--- src/rtl/loader_pkg.sv ---
// Shared definitions for the instruction-memory loader and the multicycle
// MIPS core it feeds.
//   - state_t     : loader FSM encoding (HDR, DATA, CSUM, DONE, ERR)
//   - IMEM_DEPTH  : default instruction memory depth in words
//   - WORD_W      : instruction width (always four bytes)
//   - OP_*        : primary opcode values decoded by the core
package loader_pkg;

    localparam int unsigned IMEM_DEPTH = 16;
    localparam int unsigned WORD_W     = 32;

    typedef enum logic [2:0] {
        HDR  = 3'd0,
        DATA = 3'd1,
        CSUM = 3'd2,
        DONE = 3'd3,
        ERR  = 3'd4
    } state_t;

    // Primary opcodes (instr[31:26]) understood by the core.
    localparam logic [5:0] OP_RTYPE = 6'h00;
    localparam logic [5:0] OP_J     = 6'h02;
    localparam logic [5:0] OP_BEQ   = 6'h04;
    localparam logic [5:0] OP_ADDI  = 6'h08;
    localparam logic [5:0] OP_LW    = 6'h23;
    localparam logic [5:0] OP_SW    = 6'h2B;

    function automatic logic [5:0] opcode_of(input logic [WORD_W-1:0] instr);
        return instr[WORD_W-1 -: 6];
    endfunction

endpackage

--- src/rtl/byte_assembler.sv ---
// Packs an MSB-first byte stream into instruction words and keeps a running
// XOR of every byte it absorbs.
//   clk, rst    : clock, asynchronous active-high reset
//   clear       : restart a frame (byte count and checksum back to zero)
//   byte_en     : absorb byte_in this cycle
//   byte_in     : payload byte
//   word_done   : combinational, this byte completes a word
//   word_ready  : one-cycle pulse the cycle after a word completes
//   word_out    : completed word, held until the next word completes
//   csum        : XOR of all bytes absorbed since the last clear
module byte_assembler #(
    parameter int unsigned WORD_W = 32
) (
    input  logic              clk,
    input  logic              rst,
    input  logic              clear,
    input  logic              byte_en,
    input  logic [7:0]        byte_in,
    output logic              word_done,
    output logic              word_ready,
    output logic [WORD_W-1:0] word_out,
    output logic [7:0]        csum
);

    // Only the first three bytes of a word need holding; the fourth goes
    // straight into word_out.
    logic [WORD_W-9:0] shift_q;
    logic [1:0]        byte_cnt;

    assign word_done = byte_en && (byte_cnt == 2'd3);

    // word_out is a separate buffer from shift_q, so the next word can start
    // shifting in during the cycle the previous one is being written.
    always_ff @(posedge clk or posedge rst) begin
        if (rst) begin
            shift_q    <= '0;
            byte_cnt   <= '0;
            csum       <= '0;
            word_out   <= '0;
            word_ready <= 1'b0;
        end else begin
            word_ready <= 1'b0;
            if (clear) begin
                shift_q  <= '0;
                byte_cnt <= '0;
                csum     <= '0;
            end else if (byte_en) begin
                shift_q  <= {shift_q[WORD_W-17:0], byte_in};
                csum     <= csum ^ byte_in;
                byte_cnt <= byte_cnt + 2'd1;
                if (byte_cnt == 2'd3) begin
                    word_out   <= {shift_q, byte_in};
                    word_ready <= 1'b1;
                end
            end
        end
    end

endmodule

--- src/rtl/imem_loader.sv ---
// Loads a program frame [N][4*N payload bytes][C] into instruction memory and
// starts the core when the trailing XOR checksum matches.
// Handshake: a byte moves on a rising edge where byte_valid and byte_ready
// are both 1; byte_valid may be held or dropped freely and the loader waits
// indefinitely; byte_ready is a register and never depends on byte_valid.
//   clk, rst      : clock, asynchronous active-high reset
//   byte_in/valid : stream byte and its valid
//   byte_ready    : 1 in HDR, DATA and CSUM
//   reload        : pulse, returns DONE/ERR to HDR
//   imem_we/waddr/wdata : one write strobe per assembled word
//   words_loaded  : words written in the current frame
//   core_start    : one-cycle pulse on a good load
//   done, err     : sticky status levels
//   state_dbg     : current FSM state
module imem_loader #(
    parameter int unsigned IMEM_DEPTH = loader_pkg::IMEM_DEPTH,
    parameter int unsigned ADDR_W     = 4,
    parameter int unsigned WORD_W     = loader_pkg::WORD_W
) (
    input  logic                clk,
    input  logic                rst,
    input  logic [7:0]          byte_in,
    input  logic                byte_valid,
    output logic                byte_ready,
    input  logic                reload,
    output logic                imem_we,
    output logic [ADDR_W-1:0]   imem_waddr,
    output logic [WORD_W-1:0]   imem_wdata,
    output logic [ADDR_W:0]     words_loaded,
    output logic                core_start,
    output logic                done,
    output logic                err,
    output loader_pkg::state_t  state_dbg
);

    import loader_pkg::*;

    state_t          state, state_next;
    logic            accept;
    logic            hdr_bad;
    logic            payload_done;
    logic            latch_n;
    logic [ADDR_W:0] n_words;

    logic            asm_clear;
    logic            asm_en;
    logic            asm_word_done;
    logic [7:0]      asm_csum;

    assign accept    = byte_valid & byte_ready;
    assign hdr_bad   = (byte_in == 8'd0) || (32'(byte_in) > IMEM_DEPTH);
    assign state_dbg = state;

    // words_loaded doubles as the write index. In DATA it only equals N
    // during the write cycle of the last word.
    assign payload_done = (words_loaded == n_words);

    byte_assembler #(.WORD_W(WORD_W)) u_asm (
        .clk        (clk),
        .rst        (rst),
        .clear      (asm_clear),
        .byte_en    (asm_en),
        .byte_in    (byte_in),
        .word_done  (asm_word_done),
        .word_ready (imem_we),
        .word_out   (imem_wdata),
        .csum       (asm_csum)
    );

    always_comb begin
        state_next = state;
        asm_clear  = 1'b0;
        asm_en     = 1'b0;
        latch_n    = 1'b0;
        unique case (state)
            HDR: begin
                if (accept) begin
                    if (hdr_bad) begin
                        state_next = ERR;
                    end else begin
                        state_next = DATA;
                        asm_clear  = 1'b1;
                        latch_n    = 1'b1;
                    end
                end
            end
            DATA: begin
                // A byte arriving in the last word's write cycle is already
                // the checksum: judge it here so the stream never stalls.
                if (accept && payload_done) begin
                    state_next = (byte_in == asm_csum) ? DONE : ERR;
                end else if (accept) begin
                    asm_en = 1'b1;
                end else if (payload_done) begin
                    state_next = CSUM;
                end
            end
            CSUM: begin
                if (accept) begin
                    state_next = (byte_in == asm_csum) ? DONE : ERR;
                end
            end
            DONE, ERR: begin
                if (reload) begin
                    state_next = HDR;
                    asm_clear  = 1'b1;
                end
            end
            default: state_next = HDR;
        endcase
    end

    always_ff @(posedge clk or posedge rst) begin
        if (rst) begin
            state        <= HDR;
            byte_ready   <= 1'b0;
            done         <= 1'b0;
            err          <= 1'b0;
            core_start   <= 1'b0;
            n_words      <= '0;
            words_loaded <= '0;
            imem_waddr   <= '0;
        end else begin
            state      <= state_next;
            byte_ready <= (state_next == HDR) || (state_next == DATA) ||
                          (state_next == CSUM);
            done       <= (state_next == DONE);
            err        <= (state_next == ERR);
            core_start <= (state_next == DONE) && (state != DONE);
            if (latch_n) begin
                n_words <= byte_in[ADDR_W:0];
            end
            if (asm_clear) begin
                words_loaded <= '0;
            end else if (asm_word_done) begin
                imem_waddr   <= words_loaded[ADDR_W-1:0];
                words_loaded <= words_loaded + 1'b1;
            end
        end
    end

endmodule

--- config.mk ---
export PLATFORM = asap7
export DESIGN_NAME = imem_loader
export DESIGN_NICKNAME = d
export VERILOG_FILES = /design/src/rtl/loader_pkg.sv /design/src/rtl/byte_assembler.sv /design/src/rtl/imem_loader.sv
export SDC_FILE = /design/constraint.sdc
export NUM_CORES = 1
export LEC_CHECK = 0
export ABC_AREA = 1
export BUFFER_PORTS_ARGS = -buffer_cell BUFx2_ASAP7_75t_R
export CAP_MARGIN = 20
export CELL_PAD_IN_SITES_DETAIL_PLACEMENT = 1
export CELL_PAD_IN_SITES_GLOBAL_PLACEMENT = 1
export CORE_MARGIN = 1
export CORE_UTILIZATION = 43
export CORNER = TC
export CTS_BUF_LIST = BUFx8_ASAP7_75t_R
export CTS_CLUSTER_DIAMETER = 20
export DETAILED_ROUTE_END_ITERATION = 10
export PLACE_DENSITY_LB_ADDON = 0.1
export SYNTH_ARGS = -nofsm -noshare
export SYNTH_HDL_FRONTEND = slang
export SYNTH_SLANG_ARGS = --single-unit
--- constraint.sdc ---
# times in ps, capacitances in fF
create_clock -name clk -period 400 [get_ports clk]
set_input_delay 20 -clock clk [delete_from_list [all_inputs] [get_ports clk]]
set_output_delay 20 -clock clk [all_outputs]
set_load 0.5 [all_outputs]
==> impl_results.md, run 1 <==
- CTS Buf Count: 9
- Cell family with most CP delay: flip-flops
- CP endpoint kind: flop
- XOR/XNOR Fraction of Synth Area: 0.0503
- Final Core Density: 0.527
- Gr usage total: 0.0733
- First-pass GRT wire length: 1.86 mm
- Area growth syn-to-layout: 18.8%
- Worst-path clk slew: 17 ps
- Switching share of power: 0.331
- Int Pwr: 0.338 mW
- CP max stage cell: DFFASRHQNx1
- Number of H-tree levels: 3
- Req. time, crit path: 434 ps
- Largest net degree at the start of global routing: 46
- Pre-Repair DR Iteration Count: 2
- Total grt overflow: 0
- Crit path from: words_loaded[3]$_DFFE_PP0P_
- FF-to-FF setup slack: 75 ps
- Critical path class: flop to flop
- Port Buffers: 60
- Core Region: 144 µm²
- Clock buffer depth: 2
- # nets final: 586
- Remaining DRCs: 0
- Setup repair after global routing missed its margin: false
- Avg Inst Size Synth: 0.153 µm²
- DR vias: 3880
- Critical path destination: u_asm.word_out[27]$_DFFE_PP0P_
- Fraction of the mapped netlist area in adder cells: 0
- CP bufs+invs: 1
- P_leak: 57.4 nW
- Crit start category: flop
- Clock power frac: 0.364
- DRT antenna net count: 0
- Min-Delay Path Class: input pin to async pin
- Peak supply drop: 2.24 mV
- #FFs+latches synth: 87
- Max-cap viol count: 0
- Cells after Synth: 419
- Commonest cells after routing, fill and taps aside: DFFASRHQNx1, TIEHIx1, INVx1
- Compound-Gate Fraction of Synth Area: 0.172
- Clock sink total: 87
- FP Rows: 44
- Comb pwr share: 0.216
- PwrDens: 6640 mW/mm²
- Width of the die: 14.2 µm
- Achievable Freq: 3.07 GHz
- Routed len/inst: 1.66 µm
- CTS tree: built
- WL final: 1.10 mm
- Pre-CTS WS: 75.0 ps
- Mapped Area: 64.0 µm²
- Overall power: 0.505 mW
- Die ar.: 202 µm²
- Sequential-to-total area share from yosys stat: 0.515
- Setup-failing EPs final: 0
- Post-DP HPWL: 815 µm
- Fraction of layout cells with a size suffix above 1: 0.208
- Via density: 5.83
- Yosys top cell by area: DFFASRHQNx1
- First DRT Iteration DRCs: 72
- DP Cell Count: 642
- Sequential share of power: 0.420
- Gpl congestion: 0.517
- Clk Latency, worst-skew pair: 54 ps
- Top cell type's share of synthesized area: 0.515
- Reg2reg path depth: 8
- Reg-to-reg endpoint: u_asm.word_out[27]$_DFFE_PP0P_
- Critical path peak fanout: 30
- Fin crit share: 0.813
- Worst-Margin Slew: 181 ps
- P_sw: 0.167 mW
- Post-synthesis simple-gate area fraction: 0.168
- Worst rel slew slack: 0.434
- Vias in the first global route: 3951
- # diodes: 0
- Top post-synthesis cells by area: DFFASRHQNx1, OAI21x1, NAND2x1
- Final min period: 325 ps
- Syn. warnings: 1
- Count of pins over their slew limit: 0
- Largest family of logic cells by synthesized area: compound AO/OA/AOI/OAI gates
- Setup Fix Bufs, Post-CTS: 0
- Die height: 14.2 µm
- Outcome: complete, no violations
- Clock Skews: 3.11 ps
- Post-route setup TNS: 0 ps
- Fin. Hold Viols: 0
- Synth unique cells: 28
- CTS root buffer: BUFx8
- Final Instance Count excl. Fillers: 666
- Worst Path Arrival: 360 ps
- Levels on crit path: 8
- Critical-path cell list: XOR2x2 -> NOR2x2 -> AOI21x1 -> NAND2x2 -> NOR2x2 -> BUFx6f -> NOR2x1 -> AOI21x1
- Setup ws final: 74.7 ps
- Initial Utilization: 0.444
- Slowest stage delay, CP: 84 ps
- Worst r2r src: words_loaded[3]$_DFFE_PP0P_
- I/O pin cnt: 61
## kinds of logic after synthesis
kind of cell,after synthesis
other cells,1
flops,87
buf+inv,98
xor+xnor,20
compound gates,96
simple gates,117
## tightest hold or removal path: cells and delay by family
kind	cells	cell delay, ps
buffers and inverters	3	83
## registers in the layout, indices dropped and copies added, names as in the netlist
register	count
u_asm.word_out	32
u_asm.shift_q	24
u_asm.csum	8
n_words	5
words_loaded	5
imem_waddr	4
state_dbg	2
u_asm.byte_cnt	2
byte_ready	1
core_start	1
done	1
err	1
u_asm.word_ready	1
## worst min-delay path by stage
| stage | start | to | cells after the start |
|---|---|---|---|
| after floorplan | byte_in[0] | u_asm.word_out[0]$_DFFE_PP0P_ | 2 |
| after global routing | rst | u_asm.word_out[4]$_DFFE_PP0P_ | 3 |
| after detailed placement | byte_in[5] | u_asm.word_out[5]$_DFFE_PP0P_ | 3 |
| final | rst | u_asm.word_out[0]$_DFFE_PP0P_ | 3 |
| after CTS | byte_in[0] | n_words[0]$_DFFE_PP0P_ | 2 |
| after global placement | rst | u_asm.word_out[4]$_DFFE_PP0P_ | 2 |
## power by group through the flow
stage	registers, mW	clock network, mW	logic, mW
final	0.212	0.184	0.109
after floorplan	0.215	0	0.0932
after CTS	0.212	0.187	0.110
after global placement	0.217	0	0.107
after detailed placement	0.217	0	0.108
after global routing	0.213	0.195	0.116
## layout make-up
type                       count  area, µm²
fill                         996       68.3
sequential                    87       33.0
multi-input combinational    233       25.0
timing repair buffer          77       5.96
tie                           87       3.81
inverter                      79       3.53
tap                           88       2.57
clock buffer                  11       1.92
clock inverter                 4      0.262
## what timing repair did
item | 4_1_cts | 5_1_grt
gates resized for setup | 0 | 0
hold buffers | 8 | 1
endpoints found under the hold margin | 43 | 1
## metrics by stage
step,cell area [µm²],hold WS (ps)
after floorplan,67.8,26.9
after global placement,73.2,54.9
after detailed placement,73.2,55.9
after CTS,76.0,0.00216
after global routing,76.0,11.7
final,76.0,10.5
## routing by layer
layer | vias to the layer above | wire [µm] | share of wire | global-route usage
M1 | 1499 | - | - | -
M2 | 2204 | 421 | 0.38 | 0.155
M3 | 130 | 574 | 0.52 | 0.153
M4 | 47 | 66 | 0.060 | 0.0215
M5 | 0 | 43 | 0.039 | 0.0289
M6 | 0 | 0 | 0 | 0
M7 | - | 0 | 0 | 0
## cell usage after synthesis (all sizes together)
cell       number
NOR3            3
NAND3           1
AND3            6
DFFASRHQN      87
AND2            1
NOR2           28
INV            79
NAND2          68
TIEHI           1
BUF            19
XNOR2           3
OR4             1
AO21            6
OA21            1
XOR2           17
OR3             9
AOI21          17
OAI21          72
Note: power is estimated with default switching activity, not from simulation.
==> run 2, diff against run 1 <==
--- a/config.mk
+++ b/config.mk
@@ -5,7 +5,7 @@
 export SDC_FILE = /design/constraint.sdc
 export NUM_CORES = 1
 export LEC_CHECK = 0
-export ABC_AREA = 1
+export ABC_AREA = 0
 export BUFFER_PORTS_ARGS = -buffer_cell BUFx2_ASAP7_75t_R
 export CAP_MARGIN = 20
 export CELL_PAD_IN_SITES_DETAIL_PLACEMENT = 1
==> constraint.sdc (replaced) <==
# times in ps, capacitances in fF
create_clock -name clk -period 280 [get_ports clk]
set_input_delay 14 -clock clk [delete_from_list [all_inputs] [get_ports clk]]
set_output_delay 14 -clock clk [all_outputs]
set_load 0.5 [all_outputs]
==> impl_results.md, run 2 <==
- M3 wire length: 679 µm (+18%)
- Vias in the first global route: 4161 (+5.3%)
- Post-route setup TNS: -216 ps (-216 ps)
- Initial Utilization: 0.435 (-0.00904)
- Slowest stage delay, CP: 67 ps (-17 ps)
- CTS tree: built
- Avg Inst Size Synth: 0.153 µm² (-0.21%)
- Sequential-to-total area share from yosys stat: 0.535 (+0.0202)
- Clock sink total: 87 (unchanged)
- Peak supply drop: 3.63 mV (+63%)
- Core Region: 142 µm² (-1.8%)
- Width of the die: 14.0 µm (-1.6%)
- Post-synth top cells: DFFASRHQNx1, INVx1, OA21x2
- Fin. Hold Viols: 0 (unchanged)
- Clk Latency, worst-skew pair: 56 ps (+2 ps)
- Mapped Area: 61.6 µm² (-3.8%)
- Design area: 80.9 µm² (+6.4%)
- Die height: 14.0 µm (-1.6%)
- Outcome: complete, but fails checks
- CTS root buffer: BUFx8
- CTS Buf Count: 9 (unchanged)
- Synth unique cells: 33 (+18%)
- Min Hold Slack: 1.04 ps (-9.43 ps)
- Min-Delay Path Class: input pin to async pin
- DR vias: 4469 (+15%)
- Critical-path cell list: AND2x2 -> OA222x2 -> AO31x2 -> OR2x6 -> INVx8 -> BUFx12f -> NAND2x2 -> OA21x2
- Top cell type's share of synthesized area: 0.535 (+0.0202)
- Final min period: 291 ps (-34.8 ps)
- Largest net degree at the start of global routing: 45 (-2.2%)
- PwrDens: 13200 mW/mm² (+99%)
- # diodes: 0 (unchanged)
- Commonest cells after routing, fill and taps aside: DFFASRHQNx1, TIEHIx1, BUFx2
- M4 wire len: 95 µm (+44%)
- Layout fillers: 1001 (+0.50%)
- Register bank with the most flops: u_asm.word_out
- Critical path class: flop to flop
- Worst rel slew slack: 0.525 (+0.0904)
- Die ar.: 195 µm² (-3.3%)
- CP bufs+invs: 2 (+1)
- Area after DPL: 74.5 µm² (+1.8%)
- Setup-failing EPs final: 40 (+40)
- First-pass GRT wire length: 2.05 mm (+10%)
- Cell family with most CP delay: compound AO/OA/AOI/OAI gates
- Switching share of power: 0.324 (-0.00744)
- DRT antenna net count: 0 (unchanged)
- Achievable Freq: 3.44 GHz (+12%)
- Clock buffer depth: 2 (unchanged)
- Syn. warnings: 1 (unchanged)
- #FFs+latches synth: 87 (unchanged)
- Gr usage total: 0.0841 (+0.0108)
- Top-count cell post-synth: DFFASRHQNx1
- Clock power frac: 0.246 (-0.118)
- Req. time, crit path: 318 ps (-116 ps)
- Pre-CTS WS: -9.44 ps (-84.4 ps)
- Regs by FF count: u_asm.word_out (32), u_asm.shift_q (24), u_asm.csum (8)
- Setup repair after global routing missed its margin: true
- Yosys top cell by area: DFFASRHQNx1
- Pre-Repair DR Iteration Count: 3 (+1)
- WL final: 1.37 mm (+24%)
- Routed len/inst: 1.99 µm (+20%)
- Worst-path clk slew: 17 ps (about the same)
- P_leak: 67.7 nW (+18%)
- Port Buffers: 60 (unchanged)
- I/O pin cnt: 61 (unchanged)
- Gpl congestion: 0.524 (+1.3%)
- Post-DP HPWL: 913 µm (+12%)
- Sequential share of power: 0.427 (+0.007)
- Clock Skews: 3.67 ps (+0.565 ps)
- Asr flop ratio synth: 1.00 (unchanged)
- Cells after Synth: 404 (-3.6%)
- Fin crit share: 1.04 (+0.224)
- # nets final: 609 (+3.9%)
- Dominant synthesized flop cell: DFFASRHQNx1
- Max-cap viol count: 0 (unchanged)
- Max reg flops: 32 (unchanged)
- Number of H-tree levels: 3 (unchanged)
- Total grt overflow: 0 (unchanged)
- Setup ws final: -10.5 ps (-85.2 ps)
- Critical path peak fanout: 8 (-73%)
- P_sw: 0.346 mW (+110%)
- Fraction of layout cells with a size suffix above 1: 0.437 (+0.229)
- M2 WL: 554 µm (+32%)
- First DRT Iteration DRCs: 80 (+11%)
- Int Pwr: 0.723 mW (+110%)
- Worst-Margin Slew: 152 ps (-28.9 ps)
- CP max stage cell: DFFASRHQNx1
- Crit start category: flop
- CP endpoint kind: flop
- Count of pins over their slew limit: 0 (unchanged)
- Final Core Density: 0.571 (+0.0440)
- Top post-synthesis cells by area: DFFASRHQNx1, OA21x2, NAND2x1
- Failing checks: negative setup slack
- Remaining DRCs: 0 (unchanged)
- Comb pwr share: 0.327 (+0.111)
- Area growth syn-to-layout: 31.4%
- Worst Path Arrival: 329 ps (-31 ps)
- FP Rows: 44 (unchanged)
- Via density: 6.48 (+11%)
==> run 2: worst register-to-register path: stages, from the launching register on <==
cell and delay [ps]:
DFFASRHQNx1 67, AND2x2 27, OA222x2 38, AO31x2 31, OR2x6 33, INVx8 14
BUFx12f 27, NAND2x2 14, OA21x2 23
==> run 2: cell families after synthesis <==
kind of cell / count (synthesis) / share of synthesized area
buffers and inverters: 87 / 0.0757
DFF: 87 / 0.535
and+or+nand+nor: 113 / 0.168
xor gates and xnor gates: 13 / 0.0341
AOI/OAI and AO/OA: 103 / 0.187
other: 1 / 0.000710
==> run 2: per-layer routing <==
| layer | track usage | part of all wire |
|---|---|---|
| M5 | 0.0279 | 0.031 |
| M2 | 0.192 | 0.40 |
| M6 | 0 | 0 |
| M4 | 0.0210 | 0.069 |
| M3 | 0.170 | 0.49 |
| M7 | 0 | 0 |
==> run 2: timing repair <==
action,in CTS,in global routing
gates cloned,3,7
endpoints found under the hold margin,48,0
pin swaps,4,23
setup endpoints to repair,56,75
resized for setup,19,19
setup buffers,4,5
hold buffers,4,0
==> run 2: power groups by stage <==
stage | combinational (mW) | sequential [mW] | clock [mW]
finish | 0.349 | 0.456 | 0.263
CTS | 0.335 | 0.451 | 0.266
detailed placement | 0.324 | 0.458 | 0
floorplan | 0.239 | 0.452 | 0
global placement | 0.320 | 0.457 | 0
global route | 0.367 | 0.462 | 0.277
==> run 2: per-stage QoR <==
| step | power, mW | instances |
|---|---|---|
| after floorplan | 0.691 | 490 |
| after global placement | 0.776 | 652 |
| after detailed placement | 0.782 | 652 |
| after CTS | 1.05 | 678 |
| after global routing | 1.11 | 690 |
| final | 1.07 | 690 |
==> run 2: final timing paths <==
kind                                                      from                        endpoint  slack [ps]  cells past startpoint
worst max-delay path                    n_words[2]$_DFFE_PP0P_  u_asm.word_out[11]$_DFFE_PP0P_         -11                      8
worst min-delay path                                       rst   u_asm.byte_cnt[1]$_DFFE_PP0P_           1                      3
max in group asynchronous                                  rst       u_asm.csum[6]$_DFFE_PP0P_         180                      4
worst min register to register  u_asm.word_out[22]$_DFFE_PP0P_  u_asm.word_out[22]$_DFFE_PP0P_          72                      2
min in group clk                                    byte_in[5]       u_asm.csum[5]$_DFFE_PP0P_           2                      3
worst max register to register          n_words[2]$_DFFE_PP0P_  u_asm.word_out[11]$_DFFE_PP0P_         -11                      8
==> run 2: final cells by class <==
type | count | area (µm²) | share of cell area
Sequential cell | 87 | 33.0 | 0.407
Clock inverter | 6 | 0.423 | 0.00522
Tie cell | 87 | 3.81 | 0.0470
Multi-Input combinational cell | 232 | 25.5 | 0.315
Tap cell | 88 | 2.57 | 0.0317
Timing Repair inverter | 2 | 0.175 | 0.00216
Clock buffer | 10 | 1.75 | 0.0216
Timing Repair Buffer | 115 | 10.8 | 0.134
Inverter | 63 | 2.93 | 0.0362
==> run 3, diff against run 2 <==
--- a/config.mk
+++ b/config.mk
@@ -17,6 +17,7 @@
 export CTS_CLUSTER_DIAMETER = 20
 export DETAILED_ROUTE_END_ITERATION = 10
 export PLACE_DENSITY_LB_ADDON = 0.1
+export REMOVE_ABC_BUFFERS = 1
 export SYNTH_ARGS = -nofsm -noshare
 export SYNTH_HDL_FRONTEND = slang
 export SYNTH_SLANG_ARGS = --single-unit
==> impl_results.md, run 3 (same netlist as run 2, synthesis figures left out) <==
- Outcome: complete, but fails checks
- Failing checks: negative setup slack
- Routed len/inst: 1.83 µm (-8.0%)
- CTS root buffer: BUFx8
- Gpl congestion: 0.523 (-0.15%)
- DR vias: 4274 (-4.4%)
- Crit start category: flop
- Gr usage total: 0.0814 (-0.00272)
- Peak supply drop: 3.64 mV (+0.11%)
- DP Cell Count: 648 (-0.61%)
- Count of pins over their slew limit: 0 (unchanged)
- Worst-path clk slew: 18 ps (about the same)
- Min Hold Slack: 1.94 ps (+0.904 ps)
- Initial Utilization: 0.435 (unchanged)
- Critical path peak fanout: 25 (+17)
- P_leak: 62.3 nW (-8.0%)
- Register bank with the most flops: u_asm.word_out
- Area growth syn-to-layout: 27.4%
- First DRT Iteration DRCs: 137 (+71%)
- Commonest cells after routing, fill and taps aside: DFFASRHQNx1, TIEHIx1, BUFx2
- CTS tree: built
- Clock sink total: 87 (unchanged)
- CP endpoint kind: flop
- Setup ws final: -16.6 ps (-6.08 ps)
- Width of the die: 14.0 µm (unchanged)
- Total grt overflow: 0 (unchanged)
- Worst-Margin Slew: 113 ps (-38.8 ps)
- Number of H-tree levels: 3 (unchanged)
- CTS Buf Count: 9 (unchanged)
- Core Region: 142 µm² (unchanged)
- Overall power: 1.05 mW (-2.1%)
- Via density: 6.29 (-2.8%)
- WL final: 1.24 mm (-9.5%)
- I/O pin cnt: 61 (unchanged)
- PwrDens: 13300 mW/mm² (+0.93%)
- Die height: 14.0 µm (unchanged)
- Pre-Repair DR Iteration Count: 3 (unchanged)
- Critical path class: flop to flop
- Remaining DRCs: 0 (unchanged)
- Min-Delay Path Class: input pin to flop
- Clk Latency, worst-skew pair: 55 ps (about the same)
- Die ar.: 195 µm² (unchanged)
- Regs by FF count: u_asm.word_out (32), u_asm.shift_q (24), u_asm.csum (8)
- Post-route setup TNS: -344 ps (-128 ps)
- Largest net degree at the start of global routing: 56 (+24%)
- Final min period: 297 ps (+6.08 ps)
- Design area: 78.5 µm² (-3.0%)
- Clock buffer depth: 2 (unchanged)
- M4 wire len: 67 µm (-29%)
- Achievable Freq: 3.37 GHz (-2.0%)
- Req. time, crit path: 317 ps (about the same)
- Max-cap viol count: 0 (unchanged)
- Setup-failing EPs final: 46 (+15%)
- Max reg flops: 32 (unchanged)
- DRT antenna net count: 0 (unchanged)
- Worst r2r src: words_loaded[2]$_DFFE_PP0P_
- M2 WL: 509 µm (-8.1%)
- Crit path from: words_loaded[2]$_DFFE_PP0P_
- Vias in the first global route: 4190 (+0.70%)
- Fraction of layout cells with a size suffix above 1: 0.411 (-0.0257)
- Setup repair after global routing missed its margin: true
- FP Rows: 44 (unchanged)
- Worst Path Arrival: 334 ps (+5 ps)
- M3 wire length: 617 µm (-9.1%)
- Fin crit share: 1.06 (+0.0217)
- Fin. Hold Viols: 0 (unchanged)
- Clock Skews: 3.50 ps (-0.177 ps)
- Post-DP HPWL: 856 µm (-6.2%)
- First-pass GRT wire length: 2.03 mm (-0.97%)
- Min-delay src: byte_in[5]
- Port Buffers: 60 (unchanged)
- Worst rel slew slack: 0.646 (+0.121)
- # nets final: 598 (-1.8%)
- # diodes: 0 (unchanged)
- Area after DPL: 73.9 µm² (-0.80%)
- Final Instance Count excl. Fillers: 679 (-1.6%)
==> run 3: power by group <==
group / internal [mW] / switching (mW)
clock: 0.129 / 0.133
sequential: 0.395 / 0.0551
combinational: 0.190 / 0.144
total: 0.714 / 0.332
==> run 3: worst max-delay path, cell delays in order (launching register included) <==
cell and delay [ps]:
DFFASRHQNx1 68, AND2x2 27, OA222x2 38, AO31x2 28, OR2x2 28, INVx4 15
BUFx12f 23, NAND2x1 18, OA21x2 23
==> run 3: routing by layer <==
layer	vias to the layer above	GRT usage	part of all wire
M7	-	0	0
M6	0	0	0
M5	0	0.0320	0.038
M4	50	0.0208	0.054
M3	153	0.160	0.50
M2	2464	0.186	0.41
M1	1607	-	-
==> run 3: per-stage QoR <==
step           utilization  setup slack (ps)
2_1_floorplan            -              -181
3_3_place_gp         0.521             -14.2
3_5_place_dp         0.521             -18.8
4_1_cts              0.547             -9.13
5_1_grt              0.554             -19.7
6_report             0.554             -16.6
==> run 3: area by class of cell <==
type,instances,area [µm²]
multi-input cells,230,24.5
fillers,993,63.2
clock inverters,6,0.437
well taps,88,2.57
flip-flops and latches,87,33.0
inverters,63,2.87
repair buffers,108,9.62
clock buffers,10,1.75
tie cells,87,3.81
==> run 3: what timing repair did <==
item | in CTS | in global routing
resized for setup | 14 | 9
hold endpoints to repair | 37 | 0
hold buffers | 4 | 0
setup endpoints to repair | 75 | 79
cloned | 1 | 1
pin swaps | 19 | 8
setup buffers | 6 | 3
==> run 3: final timing paths <==
path	cells past startpoint	slack, ps	endpoint
setup / recovery	8	-17	u_asm.word_out[29]$_DFFE_PP0P_
hold / removal	2	2	u_asm.shift_q[5]$_DFFE_PP0P_
setup reg to reg	8	-17	u_asm.word_out[29]$_DFFE_PP0P_
hold reg to reg	2	71	u_asm.word_out[28]$_DFFE_PP0P_
max in group asynchronous	5	174	u_asm.word_out[22]$_DFFE_PP0P_
min in group asynchronous	4	15	u_asm.word_out[30]$_DFFE_PP0P_
